==> config.mk <==
export PLATFORM = ihp-sg13g2
export DESIGN_NAME = inst_fetch_flat
export DESIGN_NICKNAME = d
export VERILOG_FILES = /design/src/rtl/inst_fetch_if.sv /design/src/rtl/inst_fetch.sv /design/src/flat_wrapper.sv
export SDC_FILE = /design/constraint.sdc
export NUM_CORES = 1
export LEC_CHECK = 0
export ABC_CLOCK_PERIOD_IN_PS = 1550
export CORE_ASPECT_RATIO = 1.5
export CORE_MARGIN = 25
export CORE_UTILIZATION = 52
export CTS_CLUSTER_SIZE = 8
export DETAILED_ROUTE_END_ITERATION = 12
export DONT_BUFFER_PORTS = 1
export PLACE_DENSITY_LB_ADDON = 0.12
export SYNTH_ARGS = -nofsm -noshare
export SYNTH_HDL_FRONTEND = slang
export SYNTH_SLANG_ARGS = --single-unit
==> constraint.sdc <==
create_clock -name clk -period 1.55 [get_ports clk]
set_clock_uncertainty 0.15 [all_clocks]
set_input_delay 0 -clock clk [delete_from_list [all_inputs] [get_ports clk]]
set_output_delay 0 -clock clk [all_outputs]
set_load 0.01 [all_outputs]
==> src/rtl/inst_fetch_if.sv <==
`default_nettype none
// ============================================================================
// Module   : inst_fetch_if
// Brief    : ROM fetch bus plus IF/ID valid/ready handshake for inst_fetch.
// Revision : 1.0 - initial release
// ============================================================================
interface inst_fetch_if #(
    parameter int ADDR_W = 32,
    parameter int INST_W = 32
);
    logic              rom_ce;
    logic [ADDR_W-1:0] rom_addr;
    logic [INST_W-1:0] rom_inst;
    logic              id_valid;
    logic              id_ready;
    logic [ADDR_W-1:0] id_pc;
    logic [INST_W-1:0] id_inst;

    modport master (
        output rom_ce, rom_addr, id_valid, id_pc, id_inst,
        input  rom_inst, id_ready
    );

    modport slave (
        input  rom_ce, rom_addr, id_valid, id_pc, id_inst,
        output rom_inst, id_ready
    );
endinterface
`default_nettype wire

==> src/rtl/inst_fetch.sv <==
`default_nettype none
// ============================================================================
// Module   : inst_fetch
// Brief    : PC owner and ROM fetch initiator with a 2-entry prefetch buffer
//            feeding decode; handles halt and flush redirects.
//            Optional macro BRANCH_DELAY_SLOT_EN keeps the delay-slot
//            instruction across a flush.
// Revision : 1.0 - initial release
// ============================================================================
module inst_fetch #(
    parameter int                ADDR_W   = 32,
    parameter int                INST_W   = 32,
    parameter logic [ADDR_W-1:0] RESET_PC = '0
) (
    input  wire                clk,
    input  wire                rst,
    input  wire                halt_i,
    input  wire                flush_i,
    input  wire   [ADDR_W-1:0] flush_pc_i,
    inst_fetch_if.master       bus
);

    typedef enum logic [1:0] {
        IDLE  = 2'd0,
        FETCH = 2'd1,
        HALT  = 2'd2
    } state_t;

    localparam logic [ADDR_W-1:0] ALIGN_MASK = ~ADDR_W'(3);

    state_t            state;
    logic [ADDR_W-1:0] pc;
    logic [1:0]        count;
    logic [ADDR_W-1:0] e0_pc;
    logic [INST_W-1:0] e0_inst;
    logic [ADDR_W-1:0] e1_pc;
    logic [INST_W-1:0] e1_inst;

    logic              has_data;
    logic              fetch_en;
    logic              pop;
    logic              do_flush;
    logic [ADDR_W-1:0] flush_target;

    assign has_data     = (count != 2'd0);
    // A full buffer may still fetch when decode frees a slot in the same cycle.
    assign fetch_en     = (state == FETCH) && !halt_i &&
                          ((count != 2'd2) || bus.id_ready);
    assign pop          = has_data && bus.id_ready;
    assign do_flush     = flush_i && (state != IDLE);
    assign flush_target = flush_pc_i & ALIGN_MASK;

    assign bus.rom_ce   = fetch_en;
    assign bus.rom_addr = pc;
    assign bus.id_valid = has_data;
    assign bus.id_pc    = e0_pc;
    assign bus.id_inst  = e0_inst;

    always_ff @(posedge clk or negedge rst) begin
        if (!rst) begin
            state   <= IDLE;
            pc      <= RESET_PC;
            count   <= 2'd0;
            e0_pc   <= '0;
            e0_inst <= '0;
            e1_pc   <= '0;
            e1_inst <= '0;
        end else begin
            case (state)
                IDLE:    state <= halt_i ? HALT : FETCH;
                FETCH:   if (halt_i)  state <= HALT;
                HALT:    if (!halt_i) state <= FETCH;
                default: state <= IDLE;
            endcase

            if (do_flush) begin
                pc <= flush_target;
`ifdef BRANCH_DELAY_SLOT_EN
                // Keep the delay-slot instruction: the current head, or the
                // word being fetched right now when nothing is buffered.
                if (has_data) begin
                    count   <= 2'd1;
                    e1_pc   <= '0;
                    e1_inst <= '0;
                end else if (fetch_en) begin
                    count   <= 2'd1;
                    e0_pc   <= pc;
                    e0_inst <= bus.rom_inst;
                end
`else
                count   <= 2'd0;
                e0_pc   <= '0;
                e0_inst <= '0;
                e1_pc   <= '0;
                e1_inst <= '0;
`endif
            end else begin
                if (fetch_en) begin
                    pc <= pc + ADDR_W'(4);
                end

                // Entry 1 is kept zero whenever fewer than two are held, so
                // shifting it into the head also clears an emptied buffer.
                case ({fetch_en, pop})
                    2'b10: begin
                        count <= count + 2'd1;
                        if (count == 2'd0) begin
                            e0_pc   <= pc;
                            e0_inst <= bus.rom_inst;
                        end else begin
                            e1_pc   <= pc;
                            e1_inst <= bus.rom_inst;
                        end
                    end
                    2'b01: begin
                        count   <= count - 2'd1;
                        e0_pc   <= e1_pc;
                        e0_inst <= e1_inst;
                        e1_pc   <= '0;
                        e1_inst <= '0;
                    end
                    2'b11: begin
                        if (count == 2'd1) begin
                            e0_pc   <= pc;
                            e0_inst <= bus.rom_inst;
                        end else begin
                            e0_pc   <= e1_pc;
                            e0_inst <= e1_inst;
                            e1_pc   <= pc;
                            e1_inst <= bus.rom_inst;
                        end
                    end
                    default: ;
                endcase
            end
        end
    end

endmodule
`default_nettype wire
==> src/flat_wrapper.sv <==
// flat-port wrapper written by rule: the top's interface ports become plain ports
module inst_fetch_flat 
#(
    parameter int                ADDR_W   = 32,
    parameter int                INST_W   = 32,
    parameter logic [ADDR_W-1:0] RESET_PC = '0
)
  (clk, rst, halt_i, flush_i, flush_pc_i, bus_rom_ce, bus_rom_addr, bus_id_valid, bus_id_pc, bus_id_inst, bus_rom_inst, bus_id_ready);
  inst_fetch_if #(.ADDR_W(ADDR_W), .INST_W(INST_W)) bus_i ();
  input  wire clk;
  input  wire rst;
  input  wire halt_i;
  input  wire flush_i;
  input  wire   [ADDR_W-1:0] flush_pc_i;
  output wire logic [$bits(bus_i.rom_ce)-1:0] bus_rom_ce;
  output wire logic [$bits(bus_i.rom_addr)-1:0] bus_rom_addr;
  output wire logic [$bits(bus_i.id_valid)-1:0] bus_id_valid;
  output wire logic [$bits(bus_i.id_pc)-1:0] bus_id_pc;
  output wire logic [$bits(bus_i.id_inst)-1:0] bus_id_inst;
  input wire logic [$bits(bus_i.rom_inst)-1:0] bus_rom_inst;
  input wire logic [$bits(bus_i.id_ready)-1:0] bus_id_ready;
  assign bus_rom_ce = bus_i.rom_ce;
  assign bus_rom_addr = bus_i.rom_addr;
  assign bus_id_valid = bus_i.id_valid;
  assign bus_id_pc = bus_i.id_pc;
  assign bus_id_inst = bus_i.id_inst;
  assign bus_i.rom_inst = bus_rom_inst;
  assign bus_i.id_ready = bus_id_ready;
  inst_fetch #(.ADDR_W(ADDR_W), .INST_W(INST_W), .RESET_PC(RESET_PC)) u_core (.clk(clk), .rst(rst), .halt_i(halt_i), .flush_i(flush_i), .flush_pc_i(flush_pc_i), .bus(bus_i));
endmodule
==> ihp-sg13g2_excerpts/config.mk <==
# Some lines of ihp-sg13g2/config.mk
# The design's config.mk overrides what is set with ?=.
export DONT_USE_CELLS += \
sg13g2_lgcp_1 \
sg13g2_sighold \
sg13g2_slgcp_1 \
sg13g2_dfrbp_2
export MIN_ROUTING_LAYER    ?= Metal2
export MAX_ROUTING_LAYER    ?= Metal5
==> ihp-sg13g2_excerpts/tech.lef <==
# Some lines of ihp-sg13g2/lef/sg13g2_tech.lef
LAYER Metal2
  TYPE ROUTING ;
  DIRECTION VERTICAL ;
  PITCH 0.48 ;
  WIDTH 0.20 ;
END Metal2
LAYER Metal3
  TYPE ROUTING ;
  DIRECTION HORIZONTAL ;
  PITCH 0.42 ;
  WIDTH 0.20 ;
END Metal3
LAYER Metal4
  TYPE ROUTING ;
  DIRECTION VERTICAL ;
  PITCH 0.48 ;
  WIDTH 0.20 ;
END Metal4
LAYER Metal5
  TYPE ROUTING ;
  DIRECTION HORIZONTAL ;
  PITCH 0.42 ;
  WIDTH 0.20 ;
END Metal5
# Some lines of ihp-sg13g2/lef/sg13g2_stdcell.lef
SITE CoreSite
  CLASS CORE ;
  SIZE 0.48 BY 3.78 ;
END CoreSite
==> ihp-sg13g2_excerpts/setRC.tcl <==
# Some lines of ihp-sg13g2/setRC.tcl
# kohm/um and pF/um, for estimates until the routed wires are extracted.
set_layer_rc -layer Metal2 -resistance 2.53519E-03 -capacitance 1.69121E-04
set_layer_rc -layer Metal3 -resistance 1.54329E-03 -capacitance 1.82832E-04
set_layer_rc -layer Metal4 -resistance 6.31424E-04 -capacitance 1.66454E-04
set_layer_rc -layer Metal5 -resistance 6.84051E-04 -capacitance 8.57431E-05
set_wire_rc -signal -resistance 2.07259E-03 -capacitance 1.73072E-04
set_wire_rc -clock -resistance 2.48603E-03 -capacitance 1.44812E-04
==> ihp-sg13g2_excerpts/cells.lib <==
/* An excerpt, not the whole library; the values are those that the flow read. Cells: for some kinds
   of gate, the type with the most instances after synthesis (run 1). It also covers part of the
   worst setup path after layout (run 1). Some of that path's arcs have their delay table, with only
   the index points near the path's slews and loads. The other tables are samples, cut to their
   first index points. Everything else is left out. */
/* ihp-sg13g2/lib/sg13g2_stdcell_typ_1p20V_25C.lib */
library (sg13g2_stdcell_typ_1p20V_25C) {
  delay_model : table_lookup;
  capacitive_load_unit (1,pf);
  leakage_power_unit : "1pW";
  time_unit : "1ns";
  voltage_unit : "1V";
  input_threshold_pct_fall : 50;
  input_threshold_pct_rise : 50;
  nom_temperature : 25;
  nom_voltage : 1.2;
  output_threshold_pct_fall : 50;
  output_threshold_pct_rise : 50;
  slew_lower_threshold_pct_fall : 20;
  slew_lower_threshold_pct_rise : 20;
  slew_upper_threshold_pct_fall : 80;
  slew_upper_threshold_pct_rise : 80;
  operating_conditions (sg13g2_stdcell_typ_1p20V_25C) {
    process : 1;
    temperature : 25;
    voltage : 1.2;
  }
  lu_table_template (TIMING_DELAY_7x7ds1) {
    variable_1 : input_net_transition;
    variable_2 : total_output_net_capacitance;
  }
  power_lut_template (passive_POWER_7x1ds1) {
    variable_1 : input_transition_time;
  }
  cell (sg13g2_buf_16) {
    area : 45.36;
    pin (X) {
      direction : "output";
      function : "A";
      timing () {
        related_pin : "A";
        timing_sense : positive_unate;
        timing_type : combinational;
        cell_rise (TIMING_DELAY_7x7ds1) {
          index_1 ("0.0186, 0.0966");
          index_2 ("0.001, 0.3744");
          values ( \
            "0.0559696, 0.129942", \
            "0.09361, 0.168776" \
          );
        }
      }
    }
    pin (A) {
      direction : "input";
      capacitance : 0.0170499;
    }
  }
  cell (sg13g2_dfrbpq_1) {
    area : 48.9888;
    cell_leakage_power : 510.516;
    pin (Q) {
      direction : "output";
      function : "IQ";
    }
    pin (CLK) {
      direction : "input";
      capacitance : 0.00276968;
      internal_power () {
        rise_power (passive_POWER_7x1ds1) {
          index_1 ("0.0186, 0.0966");
          values ( \
            "0.0110468, 0.0106605" \
          );
        }
      }
    }
    pin (D) {
      direction : "input";
      capacitance : 0.00141962;
    }
    pin (RESET_B) {
      direction : "input";
      capacitance : 0.00508666;
    }
    ff (IQ,IQN) {
      clear : "RESET_B'";
      clocked_on : "CLK";
      next_state : "D";
    }
  }
  cell (sg13g2_dfrbpq_2) {
    area : 50.8032;
    pin (Q) {
      direction : "output";
      function : "IQ";
      timing () {
        related_pin : "CLK";
        timing_sense : non_unate;
        timing_type : rising_edge;
        cell_fall (TIMING_DELAY_7x7ds1) {
          index_1 ("0.0186, 0.0966");
          index_2 ("0.001, 0.0468");
          values ( \
            "0.166796, 0.229169", \
            "0.204373, 0.266674" \
          );
        }
      }
    }
    pin (CLK) {
      direction : "input";
      capacitance : 0.00277906;
    }
    pin (D) {
      direction : "input";
      capacitance : 0.00142328;
    }
    pin (RESET_B) {
      direction : "input";
      capacitance : 0.00513072;
    }
    ff (IQ,IQN) {
      clear : "RESET_B'";
      clocked_on : "CLK";
      next_state : "D";
    }
  }
  cell (sg13g2_inv_1) {
    area : 5.4432;
    cell_leakage_power : 63.0032;
    pin (Y) {
      direction : "output";
      function : "!(A)";
    }
    pin (A) {
      direction : "input";
      capacitance : 0.00286745;
    }
  }
  cell (sg13g2_mux2_1) {
    area : 18.144;
    cell_leakage_power : 246.339;
    pin (X) {
      direction : "output";
      function : "(!S*A0)+(S*A1)";
    }
    pin (A0) {
      direction : "input";
      capacitance : 0.00278055;
    }
    pin (A1) {
      direction : "input";
      capacitance : 0.00288461;
    }
    pin (S) {
      direction : "input";
      capacitance : 0.00505031;
    }
  }
  cell (sg13g2_nand2b_2) {
    area : 14.5152;
    pin (Y) {
      direction : "output";
      function : "!(!A_N*B)";
      timing () {
        related_pin : "A_N";
        timing_sense : positive_unate;
        timing_type : combinational;
        cell_fall (TIMING_DELAY_7x7ds1) {
          index_1 ("0.0186, 0.0966");
          index_2 ("0.001, 0.0468");
          values ( \
            "0.0842136, 0.188233", \
            "0.122387, 0.226631" \
          );
        }
      }
    }
    pin (A_N) {
      direction : "input";
      capacitance : 0.00219968;
    }
    pin (B) {
      direction : "input";
      capacitance : 0.00561566;
    }
  }
  cell (sg13g2_nor2_2) {
    area : 10.8864;
    pin (Y) {
      direction : "output";
      function : "!(A+B)";
      timing () {
        related_pin : "B";
        timing_sense : negative_unate;
        timing_type : combinational;
        cell_rise (TIMING_DELAY_7x7ds1) {
          index_1 ("0.0186, 0.0966");
          index_2 ("0.001, 0.0234");
          values ( \
            "0.0310609, 0.0993172", \
            "0.0515849, 0.133242" \
          );
        }
      }
    }
    pin (A) {
      direction : "input";
      capacitance : 0.00580332;
    }
    pin (B) {
      direction : "input";
      capacitance : 0.00560432;
    }
  }
}
Cells and area after synthesis (run 1), for the excerpt's cell types
{ "synth_cells_by_type": {"columns": ["lib_cell", "count", "total_area_um2"], "rows": [
  ["dfrbpq_1", 158, 7740.2],
  ["inv_1", 129, 702.2],
  ["mux2_1", 126, 2286.1],
  ["buf_16", 1, 45.4],
  ["other types (25)", 461, 4352.7],
  ["all cells", 875, 15126.6]
]} }

Worst setup path after layout (run 1), arc by arc
Extracted parasitics: loads include the wires, and delays are computed at the effective capacitance, not at the whole load.
{ "layout_launch": {"kind": "register -> register", "launch_clock_arrival_ns": 0.3660} }
{ "layout_path_arcs": {"columns": ["lib_cell", "pins", "edge_in_out", "input_wire_delay_ns", "in_slew_ns", "fanout", "load_cap_pF", "cell_delay_ns", "t_out_ns"], "rows": [
  ["dfrbpq_2", "CLK -> Q", "rise -> fall", 0.0000, 0.0280, 5, 0.0180, 0.1943, 0.5603],
  ["nand2b_2", "A_N -> Y", "fall -> fall", 0.0001, 0.0403, 4, 0.0200, 0.1378, 0.6982],
  ["buf_1", "A -> X", "fall -> fall", 0.0002, 0.0750, 1, 0.0063, 0.0896, 0.7880],
  ["nor2_2", "B -> Y", "fall -> rise", 0.0000, 0.0302, 3, 0.0163, 0.0819, 0.8700],
  ["xnor2_1", "A -> Y", "rise -> fall", 0.0002, 0.0908, 2, 0.0071, 0.1028, 0.9730],
  ["o21ai_1", "A1 -> Y", "fall -> rise", 0.0000, 0.0641, 2, 0.0108, 0.1529, 1.1259],
  ["buf_4", "A -> X", "rise -> rise", 0.0001, 0.1414, 8, 0.0659, 0.1837, 1.3097],
  ["buf_8", "A -> X", "rise -> rise", 0.0008, 0.0828, 1, 0.0238, 0.0959, 1.4064],
  ["buf_16", "A -> X", "rise -> rise", 0.0006, 0.0277, 8, 0.0542, 0.0707, 1.4776],
  ["mux2_1", "S -> X", "rise -> fall", 0.0008, 0.0270, 1, 0.0042, 0.1518, 1.6302]
]} }
{ "layout_capture": {"arrival_time_ns": 1.6303, "required_time_ns": 1.6467, "setup_slack_ns": 0.0164} }

==> results of run 1 <==
==> state kept, by name, summed over array words and instances, names as in the netlist <==
register / count
u_core.e1_pc: 30
u_core.bus.id_inst: 32
u_core.state: 2
u_core.bus.rom_addr: 30
u_core.count: 2
u_core.bus.id_pc: 30
u_core.e1_inst: 32
==> cell usage after synthesis, types with 2 or more instances <==
cell	instances	area [um2]
nand2_1	38	275.8
dfrbpq_1	158	7740
nor2b_1	3	27.22
inv_1	129	702.2
buf_8	8	188.7
mux2_1	126	2286
o21ai_1	94	852.8
nor4_1	4	43.55
buf_4	5	72.58
and2_1	64	580.6
buf_2	20	181.4
buf_1	42	304.8
or2_1	2	18.14
a21oi_1	71	644.1
or4_1	14	203.2
and4_1	2	29.03
nand3_1	27	244.9
nand3b_1	4	50.80
xnor2_1	11	159.7
nand2b_1	3	27.22
nor2_1	21	152.4
nand4_1	13	141.5
nor3_1	10	90.72
==> worst max-delay path by stage <==
stage	from	endpoint	slack [ns]	depth (start not counted)
after floorplan	u_core.bus.rom_addr[9]	u_core.bus.rom_addr[28]	0.02	9
after global placement	u_core.state[1]	u_core.e1_inst[2]	0.02	7
after detailed placement	u_core.state[1]	u_core.bus.id_pc[27]	-0.03	8
after CTS	u_core.state[1]	u_core.e1_inst[25]	-0.0002	7
after global routing	u_core.bus.rom_addr[12]	u_core.bus.rom_addr[23]	-0.07	7
final	u_core.state[1]	u_core.e1_inst[1]	0.02	9
==> metal layers <==
layer   wire length, um  part of all wire
Metal5                0                 0
Metal4             1443             0.044
Metal3            13490              0.41
Metal2            17830              0.54
==> cell type report <==
cell class,instances,share of cell area
Clock buffer,49,0.07885
Clock inverter,2,0.0005707
Inverter,129,0.03681
Multi-Input combinational cell,511,0.3120
Sequential cell,158,0.4060
Tie cell,4,0.001522
Timing Repair Buffer,241,0.1643
==> metrics by stage <==
stage | power [W] | cells
6_report | 0.01344 | 1094
2_1_floorplan | 0.008244 | 878
3_3_place_gp | 0.008688 | 927
5_1_grt | 0.01395 | 1094
4_1_cts | 0.01340 | 1078
3_5_place_dp | 0.008751 | 927
==> critical path: stages (launching register included) <==
cell      delay, ns
dfrbpq_2       0.19
nand2b_2       0.14
buf_1          0.09
nor2_2         0.08
xnor2_1        0.10
o21ai_1        0.15
buf_4          0.18
buf_8          0.10
buf_16         0.07
mux2_1         0.15
==> power by group through the flow <==
stage	clock network, W	registers (W)	logic (W)
4_1_cts	0.00449	0.00711	0.00180
2_1_floorplan	0	0.00702	0.00122
3_3_place_gp	0	0.00712	0.00157
5_1_grt	0.00467	0.00718	0.00211
6_report	0.00445	0.00708	0.00191
3_5_place_dp	0	0.00713	0.00162
==> repair_timing <==
action | CTS | global route
pin swaps | 0 | 19
hold buffers | 100 | 1
resized for setup | 4 | 51
hold endpoints to repair | 284 | 178
setup buffers | 0 | 15
setup endpoints to repair | 29 | 141
==> logic make-up (layout without fill, tap and decap cells) <==
group | after synthesis | count (layout) | share of synthesized area
compound gates | 167 | 167 | 0.1005
simple gates | 207 | 207 | 0.1268
xor+xnor | 11 | 11 | 0.01056
mux | 126 | 126 | 0.1511
other cells | 1 | 4 | 0.0004798
buf+inv | 205 | 421 | 0.09884
flops | 158 | 158 | 0.5117
==> impl_metrics.yaml, run 1 <==
pwr:
  power_density_mw_per_mm2: 704.4
  combPwrFrac: 0.142
  ir_worst_vdd_mv: 15.91
  p_int_w: 0.01073
  leakage_nw: 747.2
  switching_share: 0.2013
  seqPwrFrac: 0.527
  clockPowerShare: 0.331
  p_switching_w: 0.002704
final_layout:
  fill_cells: 1268
  final_common_cell: "dfrbpq_1"
  nNetsFinal: 1163
  layout_common_cells: "dfrbpq_1, inv_1, mux2_1"
  seqCellArea_mm2: 0.007744
  area_delta_synth_final_pct: 26.10
  fin_util: 0.6737
  stdcell_area_mm2: 0.01907
  drive_gt1_frac: 0.1024
  multi_input_area_mm2: 0.005951
  antenna_cells: 0
synth:
  yosysUniqueCellTypes: 29
  syn_inst: 875
  synth_area_per_cell_um2: 17.29
  syn_area_mm2: 0.01513
  synth_warnings: 1
  synth_ff_type: "dfrbpq_1"
  synth-seq-cells: 158
  synth-seq-area-share: 0.5117
clock_network:
  htreeDepth: 5
  clock-sinks: 158
  clk_latency_ns: 0.37
  cts_tree: "built"
  numCtsBuffers: 49
  root_buffer: "buf_8"
  cts_buffer_depth: 3
  clk_pin_slew_ns: 0.03
run_status:
  status: "complete, but fails checks"
  violations: "hold timing, fanout limit"
timing:
  rsz0062_at_grt: "yes"
  setup_viol: 0
  drv_slew: 0
  fin_crit_ns: 1.534
  drv_fanout: 1
  finalCritPeriodShare: 0.9894
  hold_violations: 158
  tns_ns: 0
  hold_ws_ns: -0.3975
  worstMarginPinSlew_ns: 0.2349
  fin_ws_ns: 0.01638
  fmax_mhz: 652.1
  slew_headroom: 0.9063
worst_setup_path:
  critical_path_class: "flip-flop to flip-flop"
  r2r_start: "u_core.state[1]"
  worst_ep_required_time_ns: 1.65
  cp-end-kind: "flip-flop"
  worstPathArrival_ns: 1.63
  crit_fanout: 8
  worst_setup_path_start_kind: "flip-flop"
  reg2reg_to: "u_core.e1_inst[1]"
  r2r_slack_ns: 0.02
  reg2reg_depth: 9
floorplan:
  fp.dieW_um: 189.3
  core_mm2: 0.02832
  rows: 54
  nWellTaps: 0
  initial_core_util: 0.5342
  dieArea_mm2: 0.04900
  fp.dieH_um: 258.9
  num_io_pins: 167
detailed_routing:
  wl_um: 32760
  initialDrtViolationCount: 392
  drt_first_pass_iters: 4
  num_vias: 6697
  viasPerCell: 6.122
  ant_nets: 0
  drc: 0
  wire_per_inst_um: 29.95
global_routing:
  grt_start_max_net_pins: 159
  use_metal4: 0.006704
  grt_pass1_wl_um: 49510
  antenna_found_initial: 0
  use_metal3: 0.1274
  grt_usage: 0.08831
  grt_overflow_total: 0
  grt_pass1_vias: 6897
  grt_busiest_layer: "Metal2"
  metal2_usage: 0.2326
min_path:
  hp-class: "input port to async pin"
placed_design:
  placed_area_mm2: 0.01545
  post-dp-hpwl_um: 23220
  io_buffers: 0
  place_ws_ns: -0.02687
  globalplace.congestion: 0.5405
job:
  max_cap_viol_count: 0
Note: power is estimated with default switching activity, not from simulation.
==> inputs of run 2 (changes only) <==
--- a/config.mk
+++ b/config.mk
@@ -12,7 +12,9 @@
 export CTS_CLUSTER_SIZE = 8
 export DETAILED_ROUTE_END_ITERATION = 12
 export DONT_BUFFER_PORTS = 1
+export HOLD_SLACK_MARGIN = 0.15
 export PLACE_DENSITY_LB_ADDON = 0.12
+export SLEW_MARGIN = 20
 export SYNTH_ARGS = -nofsm -noshare
 export SYNTH_HDL_FRONTEND = slang
 export SYNTH_SLANG_ARGS = --single-unit
==> constraint.sdc (replaced) <==
create_clock -name clk -period 1.55 [get_ports clk]
set_clock_uncertainty 0.15 [all_clocks]
set_input_delay 0.3875 -clock clk [delete_from_list [all_inputs] [get_ports clk]]
set_output_delay 0.3875 -clock clk [all_outputs]
set_load 0.01 [all_outputs]
==> impl_metrics.yaml, run 2 (synthesized netlist as in run 1, its figures left out) <==
floorplan:
  fp.dieW_um: 189.3
  initial_core_util: 0.5342
  fp.dieH_um: 258.9
  num_io_pins: 167
  nWellTaps: 0
  rows: 54
  core_mm2: 0.02832
  dieArea_mm2: 0.04900
timing:
  rsz0062_at_grt: "yes"
  fmax_mhz: 657.4
  hold_violations: 18
  setup_viol: 0
  fin_crit_ns: 1.521
  slew_headroom: 0.8554
  hold_ws_ns: -0.005803
  drv_fanout: 2
  fin_ws_ns: 0.02886
  worstMarginPinSlew_ns: 0.3625
  finalCritPeriodShare: 0.9814
  drv_slew: 0
clock_network:
  clk_latency_ns: 0.37
  cts_buffer_depth: 3
  root_buffer: "buf_8"
  clock-sinks: 158
  clk_pin_slew_ns: 0.03
  htreeDepth: 5
  cts_tree: "built"
  numCtsBuffers: 49
final_layout:
  drive_gt1_frac: 0.1050
  final_common_cell: "dfrbpq_1"
  fin_util: 0.6492
  stdcell_area_mm2: 0.01838
  seqCellArea_mm2: 0.007753
  layout_common_cells: "dfrbpq_1, inv_1, mux2_1"
  area_delta_synth_final_pct: 21.53
  nNetsFinal: 1136
  antenna_cells: 0
  multi_input_area_mm2: 0.005920
  fin_cells: 1067
  fill_cells: 1348
run_status:
  status: "complete, but fails checks"
  violations: "hold timing, fanout limit"
job:
  max_cap_viol_count: 0
placed_design:
  placed_area_mm2: 0.01560
  globalplace.congestion: 0.5396
  post-dp-hpwl_um: 23360
  dp.cells: 939
  place_ws_ns: -0.06807
  io_buffers: 0
global_routing:
  metal2_usage: 0.2278
  grt_busiest_layer: "Metal2"
  grt_start_max_net_pins: 159
  grt_pass1_wl_um: 48410
  grt_overflow_total: 0
  antenna_found_initial: 0
  use_metal3: 0.1269
  grt_usage: 0.08630
  grt_pass1_vias: 6686
  use_metal4: 0.002939
pwr:
  ir_worst_vdd_mv: 11.40
  power_density_mw_per_mm2: 724.7
  leakage_nw: 767.1
detailed_routing:
  viasPerCell: 6.175
  ant_nets: 0
  num_vias: 6589
  drt_first_pass_iters: 5
  wire_per_inst_um: 29.60
  wl_um: 31590
  drc: 0
  initialDrtViolationCount: 414
worst_setup_path:
  r2r_start: "u_core.bus.rom_addr[17]"
  worstPathArrival_ns: 0.98
  reg2reg_depth: 8
  critPathMaxStageDelay_ns: 0.18
  crit_chain: "nand2b_2 > nand2b_2 > nor2_2"
  critical_path_class: "flip-flop to output port"
  worst_ep_required_time_ns: 1.01
  r2r_slack_ns: 0.03
  crit_fanout: 5
  worst_setup_path_start_kind: "flip-flop"
  cp-end-kind: "output port"
  crit_slowest_cell: "dfrbpq_2"
  reg2reg_to: "u_core.bus.rom_addr[24]"
  path_common_cell: "nand2b_2"
min_path:
  hp-class: "input port to async pin"
run 2: per-stage QoR:
step	total power, W	setup TNS [ns]	hold WS (ns)
floorplan	0.008244	0	0.1353
global placement	0.008717	-0.7936	0.1493
detailed placement	0.008785	-0.9215	0.1594
CTS	0.01337	-0.008783	0.03633
global route	0.01385	-0.1287	0.003642
finish	0.01332	0	-0.005803
run 2: worst max-delay path by stage:
| stage | from | endpoint | slack (ns) | depth (start not counted) |
|---|---|---|---|---|
| floorplan | u_core.bus.rom_addr[9] | u_core.bus.rom_addr[28] | 0.02 | 9 |
| global placement | halt_i | u_core.bus.id_inst[19] | -0.04 | 6 |
| detailed placement | halt_i | u_core.bus.id_inst[10] | -0.07 | 6 |
| CTS | u_core.state[1] | bus_rom_ce | -0.009 | 3 |
| global route | u_core.bus.rom_addr[15] | u_core.bus.rom_addr[23] | -0.04 | 7 |
| finish | u_core.state[1] | bus_rom_ce | 0.03 | 3 |
run 2: cell type report:
class | instances | share of cell area
flip-flops and latches | 158 | 0.4217
multi-input cells | 511 | 0.3220
inverters | 129 | 0.03820
clock inverters | 2 | 0.0005922
clock buffers | 49 | 0.08182
tie cells | 4 | 0.001579
repair buffers | 214 | 0.1340
run 2: timing repair:
item / in CTS / in global routing
endpoints found under the hold margin: 188 / 13
pin swaps: 2 / 4
hold buffers: 68 / 1
setup buffers: 3 / 5
setup endpoints to repair: 32 / 97
gates resized for setup: 4 / 18
gates cloned: 0 / 0
run 2: report_power, final:
group          internal (W)  switching [W]
clock               0.00306        0.00138
sequential          0.00664       0.000438
combinational      0.000950       0.000851
total                0.0107        0.00267
run 2: worst max-delay path, delay by kind of cell (launching register included):
| family | cells | cell delay, ns |
|---|---|---|
| simple gates | 3 | 0.44 |
| flops | 1 | 0.18 |
run 2: metal layers:
| metal | share of wire | routed length [um] |
|---|---|---|
| Metal2 | 0.55 | 17450 |
| Metal3 | 0.42 | 13250 |
| Metal4 | 0.028 | 884 |
| Metal5 | 0.000032 | 1 |
==> inputs of run 3 (changes only) <==
--- a/config.mk
+++ b/config.mk
@@ -14,6 +14,7 @@
 export DONT_BUFFER_PORTS = 1
 export HOLD_SLACK_MARGIN = 0.15
 export PLACE_DENSITY_LB_ADDON = 0.12
+export SETUP_SLACK_MARGIN = 0.1
 export SLEW_MARGIN = 20
 export SYNTH_ARGS = -nofsm -noshare
 export SYNTH_HDL_FRONTEND = slang
==> impl_metrics.yaml, run 3 (synthesized netlist as in run 1, its figures left out) <==
final_layout:
  fin_cells: 1097
  antenna_cells: 0
  fill_cells: 1159
  final_common_cell: "dfrbpq_1"
  drive_gt1_frac: 0.1978
  nNetsFinal: 1164
  area_delta_synth_final_pct: 33.06
  layout_common_cells: "dfrbpq_1, inv_1, mux2_1"
global_routing:
  grt_usage: 0.08855
  grt_overflow_total: 0
  grt_pass1_wl_um: 49610
  grt_start_max_net_pins: 159
  antenna_found_initial: 0
  grt_pass1_vias: 6834
floorplan:
  core_mm2: 0.02832
  rows: 54
  fp.dieH_um: 258.9
  initial_core_util: 0.5342
  fp.dieW_um: 189.3
  nWellTaps: 0
  dieArea_mm2: 0.04900
  num_io_pins: 167
worst_setup_path:
  worstPathArrival_ns: 1.05
  critical_path_class: "flip-flop to output port"
  cp-end-kind: "output port"
  critPathMaxStageDelay_ns: 0.18
  crit_fanout: 2
  crit_family: "simple AND/OR/NAND/NOR gates"
  r2r_slack_ns: 0.05
  crit_slowest_cell: "dfrbpq_2"
  crit_chain: "nand2b_1 > buf_2 > nand2b_1 > nor2_2 > buf_8"
  cp_num_buf_inv: 2
  path_depth: 5
  reg2reg_depth: 9
  path_common_cell: "nand2b_1"
  worst_ep_required_time_ns: 1.01
  worst_setup_path_start_kind: "flip-flop"
pwr:
  ir_worst_vdd_mv: 7.032
  leakage_nw: 722.8
  power_density_mw_per_mm2: 689.8
timing:
  worstMarginPinSlew_ns: 0.2106
  fmax_mhz: 630.6
  tns_ns: -0.03572
  rsz0062_at_grt: "yes"
  fin_ws_ns: -0.03572
  drv_slew: 0
  hold_violations: 0
  slew_headroom: 0.9160
  finalCritPeriodShare: 1.023
  drv_fanout: 2
  setup_viol: 1
  fin_crit_ns: 1.586
clock_network:
  htreeDepth: 5
  cts_buffer_depth: 3
  clock-sinks: 158
  root_buffer: "buf_8"
  clk_latency_ns: 0.37
  numCtsBuffers: 49
  clk_pin_slew_ns: 0.03
  cts_tree: "built"
detailed_routing:
  wire_per_inst_um: 31.30
  initialDrtViolationCount: 606
  viasPerCell: 6.275
  drc: 0
  wl_um: 34340
  num_vias: 6884
  drt_first_pass_iters: 4
  ant_nets: 0
run_status:
  violations: "fanout limit, setup timing"
  status: "complete, but fails checks"
min_path:
  hp-class: "input port to async pin"
placed_design:
  globalplace.congestion: 0.5454
  dp.cells: 940
  post-dp-hpwl_um: 23250
  io_buffers: 0
job:
  max_cap_viol_count: 0
==> run 3: cell types whose count changed in the layout (fill, tap and decap cells not counted), sizes merged <==
cell	before	now
buf	194	226
dlygate4sd3	69	67
==> run 3: where the power goes <==
| group | switching (W) | internal (W) |
|---|---|---|
| Clock | 0.00142 | 0.00308 |
| Combinational | 0.00103 | 0.00128 |
| Sequential | 0.000438 | 0.00664 |
==> run 3: what timing repair did <==
action,in CTS,in global routing
endpoints found under the setup margin,109,154
resized for setup,37,152
hold buffers,66,2
setup buffers,12,24
pin swaps,12,46
endpoints found under the hold margin,175,52
==> run 3: area by class of cell <==
class / instances / area (um2) / share of cell area
Sequential cell: 158 / 7751 / 0.3851
Clock buffer: 51 / 1519 / 0.07545
Clock inverter: 2 / 10.89 / 0.0005409
Inverter: 129 / 702.2 / 0.03489
Tie cell: 4 / 29.03 / 0.001442
Timing Repair Buffer: 242 / 3888 / 0.1932
Multi-Input combinational cell: 511 / 6227 / 0.3094
==> run 3: through the flow <==
stage / utilization / worst slack (ns) / instance area (um2) / power (W) / hold slack [ns]
floorplan: - / 0.04577 / 15230 / 0.008267 / 0.1344
global placement: 0.5543 / -0.03491 / 15700 / 0.008748 / 0.1580
detailed placement: 0.5546 / -0.1321 / 15700 / 0.008816 / 0.1594
CTS: 0.6583 / -0.007613 / 18640 / 0.01351 / 0.02281
global route: 0.7108 / -0.1337 / 20130 / 0.01439 / 0.1244
finish: 0.7108 / -0.03572 / 20130 / 0.01388 / 0.01828
==> run 3: path summary, 6_finish.rpt <==
check	from	end
max	u_core.state[1]	bus_rom_ce
max reg2reg	u_core.state[1]	u_core.e1_pc[28]
min reg2reg	u_core.e1_pc[19]	u_core.e1_pc[19]
min	rst	u_core.e1_pc[24]
max in group asynchronous	rst	u_core.e1_inst[11]
min in group clk	u_core.e1_pc[19]	u_core.e1_pc[19]
==> run 3: per-layer routing <==
metal,vias up,routed length (um),global-route usage
Metal5,-,18,0
Metal4,2,1455,0.002020
Metal3,233,13680,0.1280
Metal2,3185,19190,0.2377
Metal1,3464,-,-
==> run 3: worst reg2reg max path: stages (launching register included) <==
cell and delay [ns]:
dfrbpq_2 0.18, nand2b_1 0.09, buf_2 0.11, nor2_2 0.07
xnor2_1 0.09, o21ai_1 0.17, buf_2 0.15, buf_8 0.11
buf_8 0.10, mux2_1 0.16
